<file path="src/rtl/jtoutrun_rom_arb3_if.sv">
// ---------------------------------------------------------------------------
// jtoutrun_rom_arb3_if
// Read-only SDRAM bank port shared by the three ROM slots.
//
//   addr  22  SDRAM word address      (arbiter -> controller)
//   req    1  read request            (arbiter -> controller)
//   ack    1  request accepted        (controller -> arbiter)
//   dst    1  first 16-bit word valid (controller -> arbiter)
//   rdy    1  last word delivered     (controller -> arbiter)
//   read  16  read data               (controller -> arbiter)
//
// master: the arbiter side. slave: the SDRAM controller side.
// ---------------------------------------------------------------------------
interface jtoutrun_rom_arb3_if;
  logic [21:0] addr;
  logic        req;
  logic        ack;
  logic        dst;
  logic        rdy;
  logic [15:0] read;

  modport master (
    output addr,
    output req,
    input  ack,
    input  dst,
    input  rdy,
    input  read
  );

  modport slave (
    input  addr,
    input  req,
    output ack,
    output dst,
    output rdy,
    output read
  );
endinterface

</file>
<file path="src/rtl/jtoutrun_rom_arb3.sv">
// ---------------------------------------------------------------------------
// jtoutrun_rom_arb3
// Three-slot read-only ROM arbiter in front of one SDRAM bank. Every slot
// owns a one-entry cache (address, data, valid). A slot whose request misses
// its cache becomes pending; pending slots are served one transfer at a time
// in round-robin order.
//
// Ports
//   clk              system clock
//   rst              asynchronous reset, active low
//   slotN_addr  AWN  read address (DW-wide words), N = 0..2
//   slotN_cs         slot request enable
//   slotN_clr        invalidate the slot cache on the next edge
//   slotN_ok         slotN_dout is valid for slotN_addr (combinational hit)
//   slotN_dout  DW   cached data
//   sdram            SDRAM bank port (see jtoutrun_rom_arb3_if)
//
// States
//   IDLE      | no transfer in flight; pick the next pending slot
//   WAIT_ACK  | sdram.req held high with a stable address until ack
//   WAIT_DATA | collect dst/next word into the granted slot until rdy
// ---------------------------------------------------------------------------
module jtoutrun_rom_arb3 #(
  parameter int          AW0     = 19,
  parameter int          AW1     = 19,
  parameter int          AW2     = 19,
  parameter int          DW      = 32,
  parameter logic [21:0] OFFSET0 = 22'h0,
  parameter logic [21:0] OFFSET1 = 22'h0,
  parameter logic [21:0] OFFSET2 = 22'h0
) (
  input  logic                    clk,
  input  logic                    rst,

  input  logic [AW0-1:0]          slot0_addr,
  input  logic                    slot0_cs,
  input  logic                    slot0_clr,
  output logic                    slot0_ok,
  output logic [DW-1:0]           slot0_dout,

  input  logic [AW1-1:0]          slot1_addr,
  input  logic                    slot1_cs,
  input  logic                    slot1_clr,
  output logic                    slot1_ok,
  output logic [DW-1:0]           slot1_dout,

  input  logic [AW2-1:0]          slot2_addr,
  input  logic                    slot2_cs,
  input  logic                    slot2_clr,
  output logic                    slot2_ok,
  output logic [DW-1:0]           slot2_dout,

  jtoutrun_rom_arb3_if.master     sdram
);

  localparam int AWM01 = (AW0 > AW1) ? AW0 : AW1;
  localparam int AWM   = (AWM01 > AW2) ? AWM01 : AW2;

  typedef enum logic [1:0] {
    IDLE      = 2'd0,
    WAIT_ACK  = 2'd1,
    WAIT_DATA = 2'd2
  } state_t;

  state_t          state;

  logic [AW0-1:0]  cached0;
  logic [AW1-1:0]  cached1;
  logic [AW2-1:0]  cached2;
  // Data is kept 32 bits wide regardless of DW; for DW=16 the upper half is
  // simply never written.
  logic [31:0]     data0;
  logic [31:0]     data1;
  logic [31:0]     data2;
  logic [2:0]      valid;

  logic [2:0]      hit;
  logic [2:0]      pending;
  logic            any_pend;
  logic [1:0]      ptr;
  logic [1:0]      gnt;
  logic [1:0]      next_gnt;
  logic [AWM-1:0]  req_addr;
  logic [AWM-1:0]  next_addr;
  logic [21:0]     next_sdaddr;
  logic            hi_pend;

  // ---------------------------------------------------------------------
  // Hit detection: zero latency, straight from the registered cache.
  // ---------------------------------------------------------------------
  assign hit[0] = slot0_cs & valid[0] & (slot0_addr == cached0);
  assign hit[1] = slot1_cs & valid[1] & (slot1_addr == cached1);
  assign hit[2] = slot2_cs & valid[2] & (slot2_addr == cached2);

  assign pending  = {slot2_cs, slot1_cs, slot0_cs} & ~hit;
  assign any_pend = |pending;

  assign slot0_ok   = hit[0];
  assign slot1_ok   = hit[1];
  assign slot2_ok   = hit[2];
  assign slot0_dout = data0[DW-1:0];
  assign slot1_dout = data1[DW-1:0];
  assign slot2_dout = data2[DW-1:0];

  // ---------------------------------------------------------------------
  // Round-robin pick: search starts at the slot after the last grant.
  // ---------------------------------------------------------------------
  always_comb begin
    next_gnt = 2'd0;
    case (ptr)
      2'd0:    next_gnt = pending[1] ? 2'd1 : (pending[2] ? 2'd2 : 2'd0);
      2'd1:    next_gnt = pending[2] ? 2'd2 : (pending[0] ? 2'd0 : 2'd1);
      default: next_gnt = pending[0] ? 2'd0 : (pending[1] ? 2'd1 : 2'd2);
    endcase
  end

  // Slot addresses count DW-wide words; the SDRAM counts 16-bit words.
  function automatic logic [21:0] word_addr(input logic [21:0] a);
    return (DW == 32) ? {a[20:0], 1'b0} : a;
  endfunction

  always_comb begin
    next_addr   = '0;
    next_sdaddr = '0;
    case (next_gnt)
      2'd1: begin
        next_addr   = AWM'(slot1_addr);
        next_sdaddr = OFFSET1 + word_addr(22'(slot1_addr));
      end
      2'd2: begin
        next_addr   = AWM'(slot2_addr);
        next_sdaddr = OFFSET2 + word_addr(22'(slot2_addr));
      end
      default: begin
        next_addr   = AWM'(slot0_addr);
        next_sdaddr = OFFSET0 + word_addr(22'(slot0_addr));
      end
    endcase
  end

  // ---------------------------------------------------------------------
  // Transfer FSM and cache update
  // ---------------------------------------------------------------------
  always_ff @(posedge clk or negedge rst) begin
    if (!rst) begin
      state      <= IDLE;
      ptr        <= 2'd0;
      gnt        <= 2'd0;
      req_addr   <= '0;
      hi_pend    <= 1'b0;
      valid      <= 3'b000;
      cached0    <= '0;
      cached1    <= '0;
      cached2    <= '0;
      data0      <= '0;
      data1      <= '0;
      data2      <= '0;
      sdram.req  <= 1'b0;
      sdram.addr <= '0;
    end else begin
      case (state)
        IDLE: begin
          if (any_pend) begin
            gnt        <= next_gnt;
            ptr        <= next_gnt;
            req_addr   <= next_addr;
            sdram.addr <= next_sdaddr;
            sdram.req  <= 1'b1;
            // The data register is overwritten during the fill, so the old
            // entry must not be able to hit in the meantime.
            valid[next_gnt] <= 1'b0;
            state      <= WAIT_ACK;
          end
        end

        WAIT_ACK: begin
          if (sdram.ack) begin
            sdram.req <= 1'b0;
            state     <= WAIT_DATA;
          end
        end

        WAIT_DATA: begin
          if (hi_pend) begin
            hi_pend <= 1'b0;
            case (gnt)
              2'd1:    data1[31:16] <= sdram.read;
              2'd2:    data2[31:16] <= sdram.read;
              default: data0[31:16] <= sdram.read;
            endcase
          end
          if (sdram.dst) begin
            hi_pend <= (DW == 32);
            case (gnt)
              2'd1:    data1[15:0] <= sdram.read;
              2'd2:    data2[15:0] <= sdram.read;
              default: data0[15:0] <= sdram.read;
            endcase
          end
          if (sdram.rdy) begin
            hi_pend <= 1'b0;
            case (gnt)
              2'd1:    cached1 <= req_addr[AW1-1:0];
              2'd2:    cached2 <= req_addr[AW2-1:0];
              default: cached0 <= req_addr[AW0-1:0];
            endcase
            valid[gnt] <= 1'b1;
            state      <= IDLE;
          end
        end

        default: state <= IDLE;
      endcase

      // Placed last so a clear coinciding with the fill of the same slot wins.
      if (slot0_clr) valid[0] <= 1'b0;
      if (slot1_clr) valid[1] <= 1'b0;
      if (slot2_clr) valid[2] <= 1'b0;
    end
  end

endmodule
</file>
<file path="src/flat_wrapper.sv">
// flat-port wrapper written by rule: the top's interface ports become plain ports
module jtoutrun_rom_arb3_flat 
#(
  parameter int          AW0     = 19,
  parameter int          AW1     = 19,
  parameter int          AW2     = 19,
  parameter int          DW      = 32,
  parameter logic [21:0] OFFSET0 = 22'h0,
  parameter logic [21:0] OFFSET1 = 22'h0,
  parameter logic [21:0] OFFSET2 = 22'h0
)
  (clk, rst, slot0_addr, slot0_cs, slot0_clr, slot0_ok, slot0_dout, slot1_addr, slot1_cs, slot1_clr, slot1_ok, slot1_dout, slot2_addr, slot2_cs, slot2_clr, slot2_ok, slot2_dout, sdram_addr, sdram_req, sdram_ack, sdram_dst, sdram_rdy, sdram_read);
  jtoutrun_rom_arb3_if sdram_i ();
  input  logic clk;
  input  logic rst;
  input  logic [AW0-1:0] slot0_addr;
  input  logic slot0_cs;
  input  logic slot0_clr;
  output logic slot0_ok;
  output logic [DW-1:0] slot0_dout;
  input  logic [AW1-1:0] slot1_addr;
  input  logic slot1_cs;
  input  logic slot1_clr;
  output logic slot1_ok;
  output logic [DW-1:0] slot1_dout;
  input  logic [AW2-1:0] slot2_addr;
  input  logic slot2_cs;
  input  logic slot2_clr;
  output logic slot2_ok;
  output logic [DW-1:0] slot2_dout;
  output wire logic [$bits(sdram_i.addr)-1:0] sdram_addr;
  output wire logic [$bits(sdram_i.req)-1:0] sdram_req;
  input wire logic [$bits(sdram_i.ack)-1:0] sdram_ack;
  input wire logic [$bits(sdram_i.dst)-1:0] sdram_dst;
  input wire logic [$bits(sdram_i.rdy)-1:0] sdram_rdy;
  input wire logic [$bits(sdram_i.read)-1:0] sdram_read;
  assign sdram_addr = sdram_i.addr;
  assign sdram_req = sdram_i.req;
  assign sdram_i.ack = sdram_ack;
  assign sdram_i.dst = sdram_dst;
  assign sdram_i.rdy = sdram_rdy;
  assign sdram_i.read = sdram_read;
  jtoutrun_rom_arb3 #(.AW0(AW0), .AW1(AW1), .AW2(AW2), .DW(DW), .OFFSET0(OFFSET0), .OFFSET1(OFFSET1), .OFFSET2(OFFSET2)) u_core (.clk(clk), .rst(rst), .slot0_addr(slot0_addr), .slot0_cs(slot0_cs), .slot0_clr(slot0_clr), .slot0_ok(slot0_ok), .slot0_dout(slot0_dout), .slot1_addr(slot1_addr), .slot1_cs(slot1_cs), .slot1_clr(slot1_clr), .slot1_ok(slot1_ok), .slot1_dout(slot1_dout), .slot2_addr(slot2_addr), .slot2_cs(slot2_cs), .slot2_clr(slot2_clr), .slot2_ok(slot2_ok), .slot2_dout(slot2_dout), .sdram(sdram_i));
endmodule
</file>
<file path="config.mk">
export PLATFORM = ihp-sg13g2
export DESIGN_NAME = jtoutrun_rom_arb3_flat
export DESIGN_NICKNAME = d
export VERILOG_FILES = /design/src/rtl/jtoutrun_rom_arb3_if.sv /design/src/rtl/jtoutrun_rom_arb3.sv /design/src/flat_wrapper.sv
export SDC_FILE = /design/constraint.sdc
export NUM_CORES = 1
export LEC_CHECK = 0
export ABC_AREA = 1
export BUFFER_PORTS_ARGS = -buffer_cell sg13g2_buf_2
export CELL_PAD_IN_SITES_DETAIL_PLACEMENT = 1
export CELL_PAD_IN_SITES_GLOBAL_PLACEMENT = 1
export CORE_UTILIZATION = 43
export DETAILED_ROUTE_END_ITERATION = 8
export HOLD_SLACK_MARGIN = 0.1
export PLACE_DENSITY_LB_ADDON = 0.3
export SLEW_MARGIN = 20
export SYNTH_ARGS = -nofsm -noshare
export SYNTH_HDL_FRONTEND = slang
export SYNTH_SLANG_ARGS = --single-unit
</file>
<file path="constraint.sdc">
create_clock -name clk -period 1.6 [get_ports clk]
set_input_delay 0 -clock clk [delete_from_list [all_inputs] [get_ports clk]]
set_output_delay 0 -clock clk [all_outputs]
set_load 0.02 [all_outputs]
</file>
==> metrics.md, run 1 <==
| Metric | Value |
|---|---|
| Pre-antenna DRT Iters | `5` |
| Die Area | `~0.055 mm2` |
| Period utilization | `102.9%` |
| Core area | `about 0.039 mm2` |
| Synth area leader | `dfrbpq_1` |
| Commonest non-fill, non-tap cell in the layout | `nand2_1` |
| PD cells | `924.7 mW/mm2` |
| Tap Cells | `0` |
| Post-synth cell types | `30` |
| Slew @ Worst Pin | `336.9 ps` |
| Register area share after synthesis | `52.05%` |
| # diodes | `0` |
| Clock-pin slew of the registers on the worst-case setup and hold paths | `approximately 30 ps` |
| Vias in the first global route | `10030` |
| Tot GR Track Use | `12.10%` |
| CP peak stage delay | `210 ps` |
| Hold WS | `147.9 ps` |
| Crit end category | `flop` |
| Failing checks | `fanout limit, setup timing` |
| IO Count | `between 200 and 250` |
| Vias per cell | `slightly below 6` |
| Synth-to-layout area growth | `34.76%` |
| Final Instance Area | `roughly 0.023 mm2` |
| Layout cell share with drive strength beyond 1 | `between 20 and 30%` |
| Kind of critical path | `flop to flop` |
| CTS buffer count | `a little under 50` |
| Max transition margin | `86.56%` |
| Max Buffers Root-to-Sink | `3` |
| Fin worst setup slack | `-46.45 ps` |
| RSZ-0062 raised after global routing | `true` |
| Hold Path Class | `primary input to flop` |
| Crit path DAT | `1900 ps` |
| Final hold vios | `0` |
| Fin nets | `1674` |
| Global-route wire length before repair | `about 75000 um` |
| Die Wd | `234.0 um` |
| Metal4 wire length | `1136 um` |
| Metal3 wire length | `between 20000 and 25000 um` |
| Cells after synthesis | `1162` |
| Sink Count | `181` |
| DRT antenna net count | `0` |
| Max-slew violations | `0` |
| Status | `complete, but fails checks` |
| Critical Path Most Common Cell | `nor2_1` |
| Internal power | `14.60 mW` |
| CP Data Required Time | `roughly 1900 ps` |
| Reg power frac | `a little under half` |
| Largest net degree at the start of global routing | `17` |
| Routed length per instance | `around 32 um` |
| Commonest cells after routing, fill and taps aside | `nand2_1, buf_2, dfrbpq_1` |
| Initial core utilization | `43.61%` |
| Final Skew | `24.43 ps` |
| GR Overflow Total | `0` |
| Switching Fraction | `between 30% and 40%` |
| FP Rows | `52` |
| Number of antenna violations at the first check in global routing | `0` |
| Clock root cell | `buf_8` |
| VDD IR max | `roughly 30 mV` |
| WL final | `50890 um` |
| RD Place Congestion | `around 0.55` |
| Highest fanout seen on the critical path | `4` |
| Vias after detailed routing | `slightly above 9000` |
| Post-layout minimum cycle time | `1646 ps` |
| Post-Syn Area | `0.01704 mm2` |
| Fmax | `607.4 MHz` |
| Share of the synthesized area in the top cell type | `between 50% and 60%` |
| DP Area | `0.01954 mm2` |
| CP startpoint kind | `flop` |
| Worst-Skew Late Latency | `between 300 and 400 ps` |
| Max-fanout violation count | `1` |
| Ys Warns | `1` |
| Synth Register Bits | `181` |
| DR iter-0 viols | `635` |
| Die H | `234.0 um` |
| Final setup violation count | `2` |
| CTS tree | `done` |
| DP HPWL | `around 39000 um` |
| Clock power share | `21.4%` |
| Crit-path cells | `nand2b_1 > nand2_2 > nor2_1 > nand2_1 > nor2_1 > nand3_1 > buf_4 > nand3_1 > nand2_2 > buf_8 > buf_1 > nor3_2 > nor2_1 > nand2_1 > nor2_2 > nor2_2` |
| Slowest cell on the critical path | `dfrbpq_1` |
| CP bufs+invs | `3` |
| Leak | `roughly 1000 nW` |
| Synth area leaders | `dfrbpq_1, nand2_1, o21ai_1` |
| Gate power share | `31.3%` |
| P_sw | `around 6.6 mW` |
| H-Tree Level Count | `5` |
| Max Cap Viol | `0` |
| Metal2 wire length | `26620 um` |
| CP top delay family | `simple AND/OR/NAND/NOR gates` |
| PortBufs | `202` |
| # DRC | `0` |
| Syn avg cell area | `14.66 um2` |
## cells in the mapped netlist (all sizes together)
cell type  number
nand4           8
mux2            3
and2            1
nand3          58
nor2          180
nor4            6
nand3b          1
a21oi          24
buf            47
o21ai         148
nand2         301
nor3           22
tielo           1
a21o            1
nor2b          22
xnor2          20
inv           120
dfrbpq        181
or2             2
xor2            8
nand2b          8
## metal layers
| metal | track usage [%] | vias to the layer above | part of all wire (%) |
|---|---|---|---|
| Metal4 | 0 | 4 | 2.2 |
| Metal3 | 20.01 | 187 | 45 |
| Metal5 | 0 | - | 0.0079 |
| Metal1 | - | 4681 | - |
| Metal2 | 29.30 | 4411 | 52 |
## final timing paths
path / startpoint / end / slack [ps] / cells past startpoint
max in group asynchronous: rst / u_core.cached1[11] / 680 / 5
setup reg to reg: u_core.cached0[9] / u_core.sdram.addr[13] / -50 / 16
min in group asynchronous: rst / u_core.slot1_dout[22] / 260 / 2
setup / recovery: u_core.cached0[9] / u_core.sdram.addr[13] / -50 / 16
hold / removal: sdram_ack / u_core.state[0] / 150 / 3
hold reg to reg: u_core.slot1_dout[4] / u_core.slot1_dout[4] / 280 / 2
## layout make-up
| type | count | area, um2 |
|---|---|---|
| Clock buffer | 49 | 1504 |
| Inverter | 120 | 734.8 |
| Timing Repair Buffer | 422 | 4574 |
| Fill cell | 2626 | 16100 |
| Clock inverter | 11 | 59.88 |
| Sequential cell | 181 | 8889 |
| Multi-Input combinational cell | 813 | 7174 |
| Tie cell | 3 | 21.77 |
## cell families (layout without fill, tap and decap cells)
group                  Yosys count  in the layout  share of synthesized area, %
flip-flops                     181            181                         52.05
AO/OA/AOI/OAI                  173            173                         9.234
multiplexers                     3              3                        0.3195
other                            1              3                       0.04260
buffers and inverters          167            602                         6.508
AND/OR/NAND/NOR                609            609                         29.46
XOR/XNOR                        28             28                         2.386
## tightest hold or removal path, delay by kind of cell
| kind | cells | cell delay (ps) |
|---|---|---|
| buf+inv | 2 | 430 |
| compound gates | 1 | 50 |
## power by group through the flow
stage               registers (mW)  clock network (mW)  logic, mW
floorplan                     10.4                   0       2.88
global placement              10.0                   0       5.82
detailed placement            10.0                   0       6.00
CTS                           10.0                4.55       6.22
global route                  10.2                4.76       7.23
finish                        10.1                4.54       6.63
## through the flow
step	cells	worst slack (ps)	TNS [ps]	total power, mW	util [%]
4_1_cts	1582	12.44	0	20.80	57.65
2_1_floorplan	1164	261.9	0	13.28	-
5_1_grt	1599	-135.4	-1355	22.21	58.77
6_report	1599	-46.45	-62.37	21.23	58.77
3_5_place_dp	1436	-29.36	-101.1	16.04	50.02
3_3_place_gp	1436	18.80	0	15.83	50.02
## sequential cells by signal, indices dropped and copies added (netlist names), 2 cells and up
register and count:
u_core.slot0_dout 32, u_core.slot1_dout 32, u_core.slot2_dout 32, u_core.cached0 19
u_core.cached1 19, u_core.cached2 19, u_core.sdram.addr 19, u_core.valid 3
u_core.ptr 2, u_core.state 2
## what timing repair did
action / 4_1_cts / 5_1_grt
gates resized for setup: 7 / 66
endpoints found under the setup margin: 14 / 35
hold buffers: 83 / 0
endpoints found under the hold margin: 128 / 0
pin swaps: 2 / 29
setup buffers: 3 / 17
(Power assumes the default switching activity.)
==> run 2, diff against run 1 <==
CORE_MARGIN = 24   (was unset)
REMOVE_ABC_BUFFERS = 1   (was unset)
==> run 2 against run 1 <==
  * The flow finishes with violations (fanout limit)
  * Die area grew 11%
  * Setup slack gained 73 ps
  * First-iteration DRC count shrank 17%
  * Sequential share of layout area grew 0.057 points
  * Global-route usage shrank 1.4 points
  * Highest routed layer is now Metal4
==> metrics.md, run 2 (synthesis gave the netlist of run 1 again) <==
| Metric | Value |
|---|---|
| # DRC | `0 (unchanged)` |
| Hold WS | `91.65 ps (-56.27 ps)` |
| Metal4 wire length | `1382 um (+22%)` |
| Reg2reg start | `u_core.cached2[12]` |
| Final hold vios | `0 (unchanged)` |
| Initial core utilization | `43.61% (unchanged)` |
| Crit-path cells | `xnor2_1 > buf_2 > nand3_1 > nor3_2 > nand2_2 > a21oi_2 > nor2_2 > nand2_2 > nand2_2 > buf_2 > nor2_1 > nor2_1 > nor2_1` |
| DRT antenna net count | `0 (unchanged)` |
| Kind of critical path | `flop to flop` |
| Final Instance Area | `0.02294 mm2 (about the same)` |
| Highest fanout seen on the critical path | `5 (+1)` |
| Placed cell count | `1435 (-0.070%)` |
| Max Buffers Root-to-Sink | `3 (unchanged)` |
| CTS tree | `done` |
| Fmax | `635.7 MHz (+4.7%)` |
| VDD IR max | `16.00 mV (-47%)` |
| Max-fanout violation count | `1 (unchanged)` |
| Total power | `21.22 mW (about the same)` |
| Vias per cell | `5.845 (+0.68%)` |
| Failing checks | `fanout limit` |
| Non-filler cells, final | `1600 (+0.063%)` |
| DP HPWL | `39640 um (+1.8%)` |
| FP Rows | `52 (unchanged)` |
| RD Place Congestion | `0.5558 (+0.82%)` |
| Commonest non-fill, non-tap cell in the layout | `nand2_1` |
| Reg-to-reg slack, setup | `30 ps (+70 ps)` |
| Slowest cell on the critical path | `dfrbpq_2` |
| Status | `complete, but fails checks` |
| Fin worst setup slack | `27.00 ps (+73.45 ps)` |
| # diodes | `0 (unchanged)` |
| Worst R2R Path Depth | `13 (-3)` |
| RSZ-0062 raised after global routing | `true` |
| Vias in the first global route | `9693 (-3.4%)` |
| Final setup violation count | `0 (-2)` |
| CP Capture Point | `u_core.sdram.addr[19]` |
| Crit end category | `flop` |
| Leak | `1016 nW (-0.44%)` |
| Clock-pin slew of the registers on the worst-case setup and hold paths | `30 ps (about the same)` |
| CP peak stage delay | `190 ps (-20 ps)` |
| Sink Count | `181 (unchanged)` |
| Tot GR Track Use | `10.71% (-1.4 points)` |
| Max-slew violations | `0 (unchanged)` |
| Final Skew | `22.05 ps (-2.378 ps)` |
| Worst-Skew Late Latency | `390 ps (about the same)` |
| Post-Place Worst Slack | `-117.9 ps (-88.53 ps)` |
| Post-layout minimum cycle time | `1573 ps (-73.45 ps)` |
| Final Util | `58.72% (about the same)` |
| Clock root cell | `buf_8` |
| Synth-to-layout area growth | `34.65% (about the same)` |
| PD cells | `925.0 mW/mm2 (about the same)` |
| Max Cap Viol | `0 (unchanged)` |
| GR Overflow Total | `0 (unchanged)` |
| Tap Cells | `0 (unchanged)` |
| Routed length per instance | `32.10 um (+0.88%)` |
| WL final | `51370 um (+0.94%)` |
| Slew @ Worst Pin | `259.9 ps (-77.08 ps)` |
| IO Count | `206 (unchanged)` |
| DP Area | `0.01946 mm2 (-0.43%)` |
| Die Wd | `247.0 um (+5.6%)` |
| Core area | `0.03906 mm2 (unchanged)` |
| Metal2 wire length | `28090 um (+5.5%)` |
| DR iter-0 viols | `530 (-17%)` |
| Pre-antenna DRT Iters | `4 (-1)` |
| Die Area | `0.06103 mm2 (+11%)` |
| CP Launch Point | `u_core.cached2[12]` |
| Crit path DAT | `1820 ps (-80 ps)` |
| Die H | `247.0 um (+5.6%)` |
| Number of antenna violations at the first check in global routing | `0 (unchanged)` |
| Largest net degree at the start of global routing | `17 (unchanged)` |
| Global-route wire length before repair | `74120 um (-1.3%)` |
| Commonest cells after routing, fill and taps aside | `nand2_1, buf_2, dfrbpq_1` |
| CP Data Required Time | `1850 ps (about the same)` |
| Fin nets | `1675 (+0.060%)` |
| PortBufs | `202 (unchanged)` |
| Total negative slack | `0 ps (+62.37 ps)` |
| Hold Path Origin | `slot1_addr[15]` |
| R2R Path End | `u_core.sdram.addr[19]` |
| CP startpoint kind | `flop` |
| Vias after detailed routing | `9352 (+0.74%)` |
| Hold Path Class | `primary input to flop` |
| Period utilization | `98.31% (-4.6 points)` |
| Metal3 wire length | `21890 um (-5.3%)` |
| H-Tree Level Count | `5 (unchanged)` |
| Layout cell share with drive strength beyond 1 | `30.00% (+0.86 points)` |
| Max transition margin | `89.64% (+3.1 points)` |
| CTS buffer count | `49 (unchanged)` |
[run 2: changes by cell type in the layout (fill, tap and decap cells not counted), sizes merged]
| cell | change |
|---|---|
| buf | +3 |
| dlygate4sd3 | -2 |
[run 2: critical path, delay by kind of cell (launching register included)]
kind / cells / cell delay, ps
DFF: 1 / 190
and+or+nand+nor: 9 / 810
xor gates and xnor gates: 1 / 100
AOI/OAI and AO/OA: 1 / 90
buffers and inverters: 2 / 240
[run 2: what timing repair did]
item	CTS	global route
gates resized for setup	14	75
endpoints found under the hold margin	161	3
setup endpoints to repair	17	29
pin swaps	4	25
hold buffers	78	3
setup buffers	7	19
[run 2: layout make-up]
class                           count  area [um2]
Fill cell                        2658       16120
Tie cell                            3       21.77
Timing Repair Buffer              423        4474
Multi-Input combinational cell    813        7247
Sequential cell                   181        8894
Clock buffer                       49        1504
Inverter                          120       736.6
Clock inverter                     11       59.88
[run 2: how the worst min path moves through the flow]
stage                                  endpoint  slack, ps  depth (start not counted)
after floorplan                 u_core.valid[1]         60                          1
after global placement          u_core.valid[1]        140                          2
after detailed placement        u_core.valid[1]        150                          2
after CTS                 u_core.sdram.addr[13]        100                          6
after global routing            u_core.valid[2]        120                          5
final                     u_core.sdram.addr[16]         90                          7
[run 2: routing by layer]
layer   global-route usage (%)  vias up  part of all wire, %
Metal1                       -     4694                    -
Metal5                       0        -                    0
Metal4                  0.3247        0                  2.7
Metal2                   27.13     4475                   55
Metal3                   16.52      183                   43
[run 2: report_power, final]
group / switching, mW / internal (mW)
logic: 4.00 / 2.67
clock network: 1.50 / 2.99
registers: 1.11 / 8.95
total: 6.61 / 14.6
==> run 3, diff against run 2 <==
RECOVER_POWER = 25   (was unset)
==> run 3 against run 2 <==
  * The run still ends with fanout limit unresolved
  * Wire length is 0.11% lower
  * Clock-buffer cell count stayed put
  * Cell count stayed put
  * Fmax is 0.38% higher
  * Register-to-register slack hardly changed
  * Via count hardly changed
  * Sequential share of layout area is 0.15 points higher
  * First-iteration DRC count is 2.6% lower
  * Setup slack better by 5.9 ps
  * Non-clock buffer count stayed put
  * Critical path depth stayed put
  * Critical path type unchanged
  * Critical endpoint unchanged
  * Largest power group unchanged
==> metrics.md, run 3 (synthesis gave the netlist of run 1 again) <==
| Metric | Value |
|---|---|
| Status | `complete, but fails checks` |
| Failing checks | `fanout limit` |
| Fillers | `2674 (+0.60%)` |
| CP Data Required Time | `1850 ps (about the same)` |
| PortBufs | `202 (unchanged)` |
| Max transition margin | `89.39% (-0.25 points)` |
| Max Buffers Root-to-Sink | `3 (unchanged)` |
| Fin nets | `1675 (unchanged)` |
| Commonest cells after routing, fill and taps aside | `nand2_1, buf_2, dfrbpq_1` |
| Register area | `0.008894 mm2 (unchanged)` |
| Tot GR Track Use | `10.71% (unchanged)` |
| DRT antenna net count | `0 (unchanged)` |
| Highest fanout seen on the critical path | `5 (unchanged)` |
| Clock root cell | `buf_8` |
| Clock-pin slew of the registers on the worst-case setup and hold paths | `30 ps (about the same)` |
| Crit path DAT | `1810 ps (about the same)` |
| WL final | `51310 um (-0.11%)` |
| Non-filler cells, final | `1600 (unchanged)` |
| Die H | `247.0 um (unchanged)` |
| Total negative slack | `0 ps (unchanged)` |
| DP HPWL | `39640 um (unchanged)` |
| Fmax | `638.1 MHz (+0.38%)` |
| RSZ-0062 raised after global routing | `true` |
| CP startpoint kind | `flop` |
| GR Overflow Total | `0 (unchanged)` |
| Period utilization | `97.94% (-0.37 points)` |
| IO Count | `206 (unchanged)` |
| VDD IR max | `16.63 mV (+3.9%)` |
| Worst-Skew Late Latency | `380 ps (about the same)` |
| Max-slew violations | `0 (unchanged)` |
| Leak | `1017 nW (about the same)` |
| Initial core utilization | `43.61% (unchanged)` |
| Multi-input gate area in the final layout | `0.007243 mm2 (about the same)` |
| Layout cell share with drive strength beyond 1 | `27.50% (-2.5 points)` |
| Crit end category | `flop` |
| Core area | `0.03906 mm2 (unchanged)` |
| DR iter-0 viols | `516 (-2.6%)` |
| Sink Count | `181 (unchanged)` |
| Largest net degree at the start of global routing | `17 (unchanged)` |
| Switching Fraction | `31.24% (+0.064 points)` |
| Die Area | `0.06103 mm2 (unchanged)` |
| Clock power share | `21.3% (about the same)` |
| Global-route wire length before repair | `74120 um (unchanged)` |
| Final setup violation count | `0 (unchanged)` |
| PD cells | `924.5 mW/mm2 (about the same)` |
| Slew @ Worst Pin | `266.1 ps (+6.257 ps)` |
| Max-fanout violation count | `1 (unchanged)` |
| P_sw | `6.599 mW (-0.24%)` |
| Tap Cells | `0 (unchanged)` |
| CTS tree | `done` |
| Post-layout minimum cycle time | `1567 ps (-5.917 ps)` |
| Internal power | `14.52 mW (-0.54%)` |
| CTS buffer count | `49 (unchanged)` |
| Synth-to-layout area growth | `34.12%` |
| Vias per cell | `5.849 (about the same)` |
| Commonest non-fill, non-tap cell in the layout | `nand2_1` |
| # DRC | `0 (unchanged)` |
| Number of antenna violations at the first check in global routing | `0 (unchanged)` |
| Vias after detailed routing | `9358 (+0.064%)` |
| Placed cell count | `1435 (unchanged)` |
| Routed length per instance | `32.07 um (-0.11%)` |
| Final Skew | `20.17 ps (-1.877 ps)` |
| Hold Path Class | `primary input to flop` |
| FP Rows | `52 (unchanged)` |
| Reg power frac | `47.6% (+0.2 points)` |
| Pre-antenna DRT Iters | `4 (unchanged)` |
| Die Wd | `247.0 um (unchanged)` |
| # diodes | `0 (unchanged)` |
| H-Tree Level Count | `5 (unchanged)` |
| RD Place Congestion | `0.5558 (unchanged)` |
| Vias in the first global route | `9693 (unchanged)` |
| Final hold vios | `0 (unchanged)` |
| Kind of critical path | `flop to flop` |
| Gate power share | `31.2% (-0.2 points)` |
| Max Cap Viol | `0 (unchanged)` |
[run 3: cell count changes in the layout (fill, tap and decap cells not counted)]
cell    before  now
buf_1       93  132
buf_2      229  191
buf_8       45   44
nor2_1     120  121
nor2_2      60   59
[run 3: area by class of cell]
class                           count  share of cell area (%)
Clock buffer                       49                   6.583
Clock inverter                     11                  0.2621
Inverter                          120                   3.224
Multi-Input combinational cell    813                   31.70
Sequential cell                   181                   38.93
Tie cell                            3                 0.09529
Timing Repair Buffer              423                   19.21
[run 3: per-layer routing]
layer	wire length, um	up-vias	global-route usage (%)
Metal1	-	4691	-
Metal2	28030	4475	27.13
Metal3	21830	190	16.52
Metal4	1396	2	0.3247
Metal5	49	-	0
[run 3: power groups by stage]
stage                     Combinational, mW  Clock [mW]  Sequential [mW]
after CTS                              6.25        4.53             10.0
final                                  6.58        4.49             10.0
after global placement                 5.83           0             9.99
after detailed placement               6.02           0             10.0
after global routing                   7.17        4.74             10.2
after floorplan                        2.76           0             10.4
[run 3: final timing paths]
kind / startpoint / end / slack [ps] / cells after the start
hold / removal: slot1_addr[15] / u_core.sdram.addr[16] / 100 / 7
setup reg to reg: u_core.cached2[12] / u_core.sdram.addr[19] / 30 / 13
max in group asynchronous: rst / u_core.slot2_dout[20] / 390 / 6
hold reg to reg: u_core.slot0_dout[10] / u_core.slot0_dout[10] / 290 / 2
min in group asynchronous: rst / u_core.slot1_dout[29] / 430 / 3
setup / recovery: u_core.cached2[12] / u_core.sdram.addr[19] / 30 / 13
[run 3: metrics by stage]
step / cell area [um2] / hold slack, ps / total power, mW / util (%) / setup WS [ps]
6_report: 22850 / 97.65 / 21.12 / 58.50 / 32.92
5_1_grt: 22850 / 117.4 / 22.13 / 58.50 / -103.7
4_1_cts: 22400 / 102.9 / 20.78 / 57.35 / 3.132
3_5_place_dp: 19460 / 151.7 / 16.03 / 49.81 / -117.9
3_3_place_gp: 19460 / 139.5 / 15.82 / 49.81 / -20.83
2_1_floorplan: 16670 / 58.72 / 13.16 / - / 59.08
[run 3: critical path: stages (launching register included)]
cell      delay [ps]
dfrbpq_2         190
xnor2_1          100
buf_2            120
nand3_1          160
nor3_2           110
nand2_2           90
a21oi_2           90
nor2_2            80
nand2_2           50
nand2_2          120
buf_2            120
nor2_1            80
nor2_1            50
nor2_1            50
[run 3: what timing repair did]
action	4_1_cts	5_1_grt
endpoints found under the hold margin	161	3
resized for setup	14	75
pin swaps	4	25
hold buffers	78	3
endpoints found under the setup margin	17	29
gates cloned	0	0
setup buffers	7	19
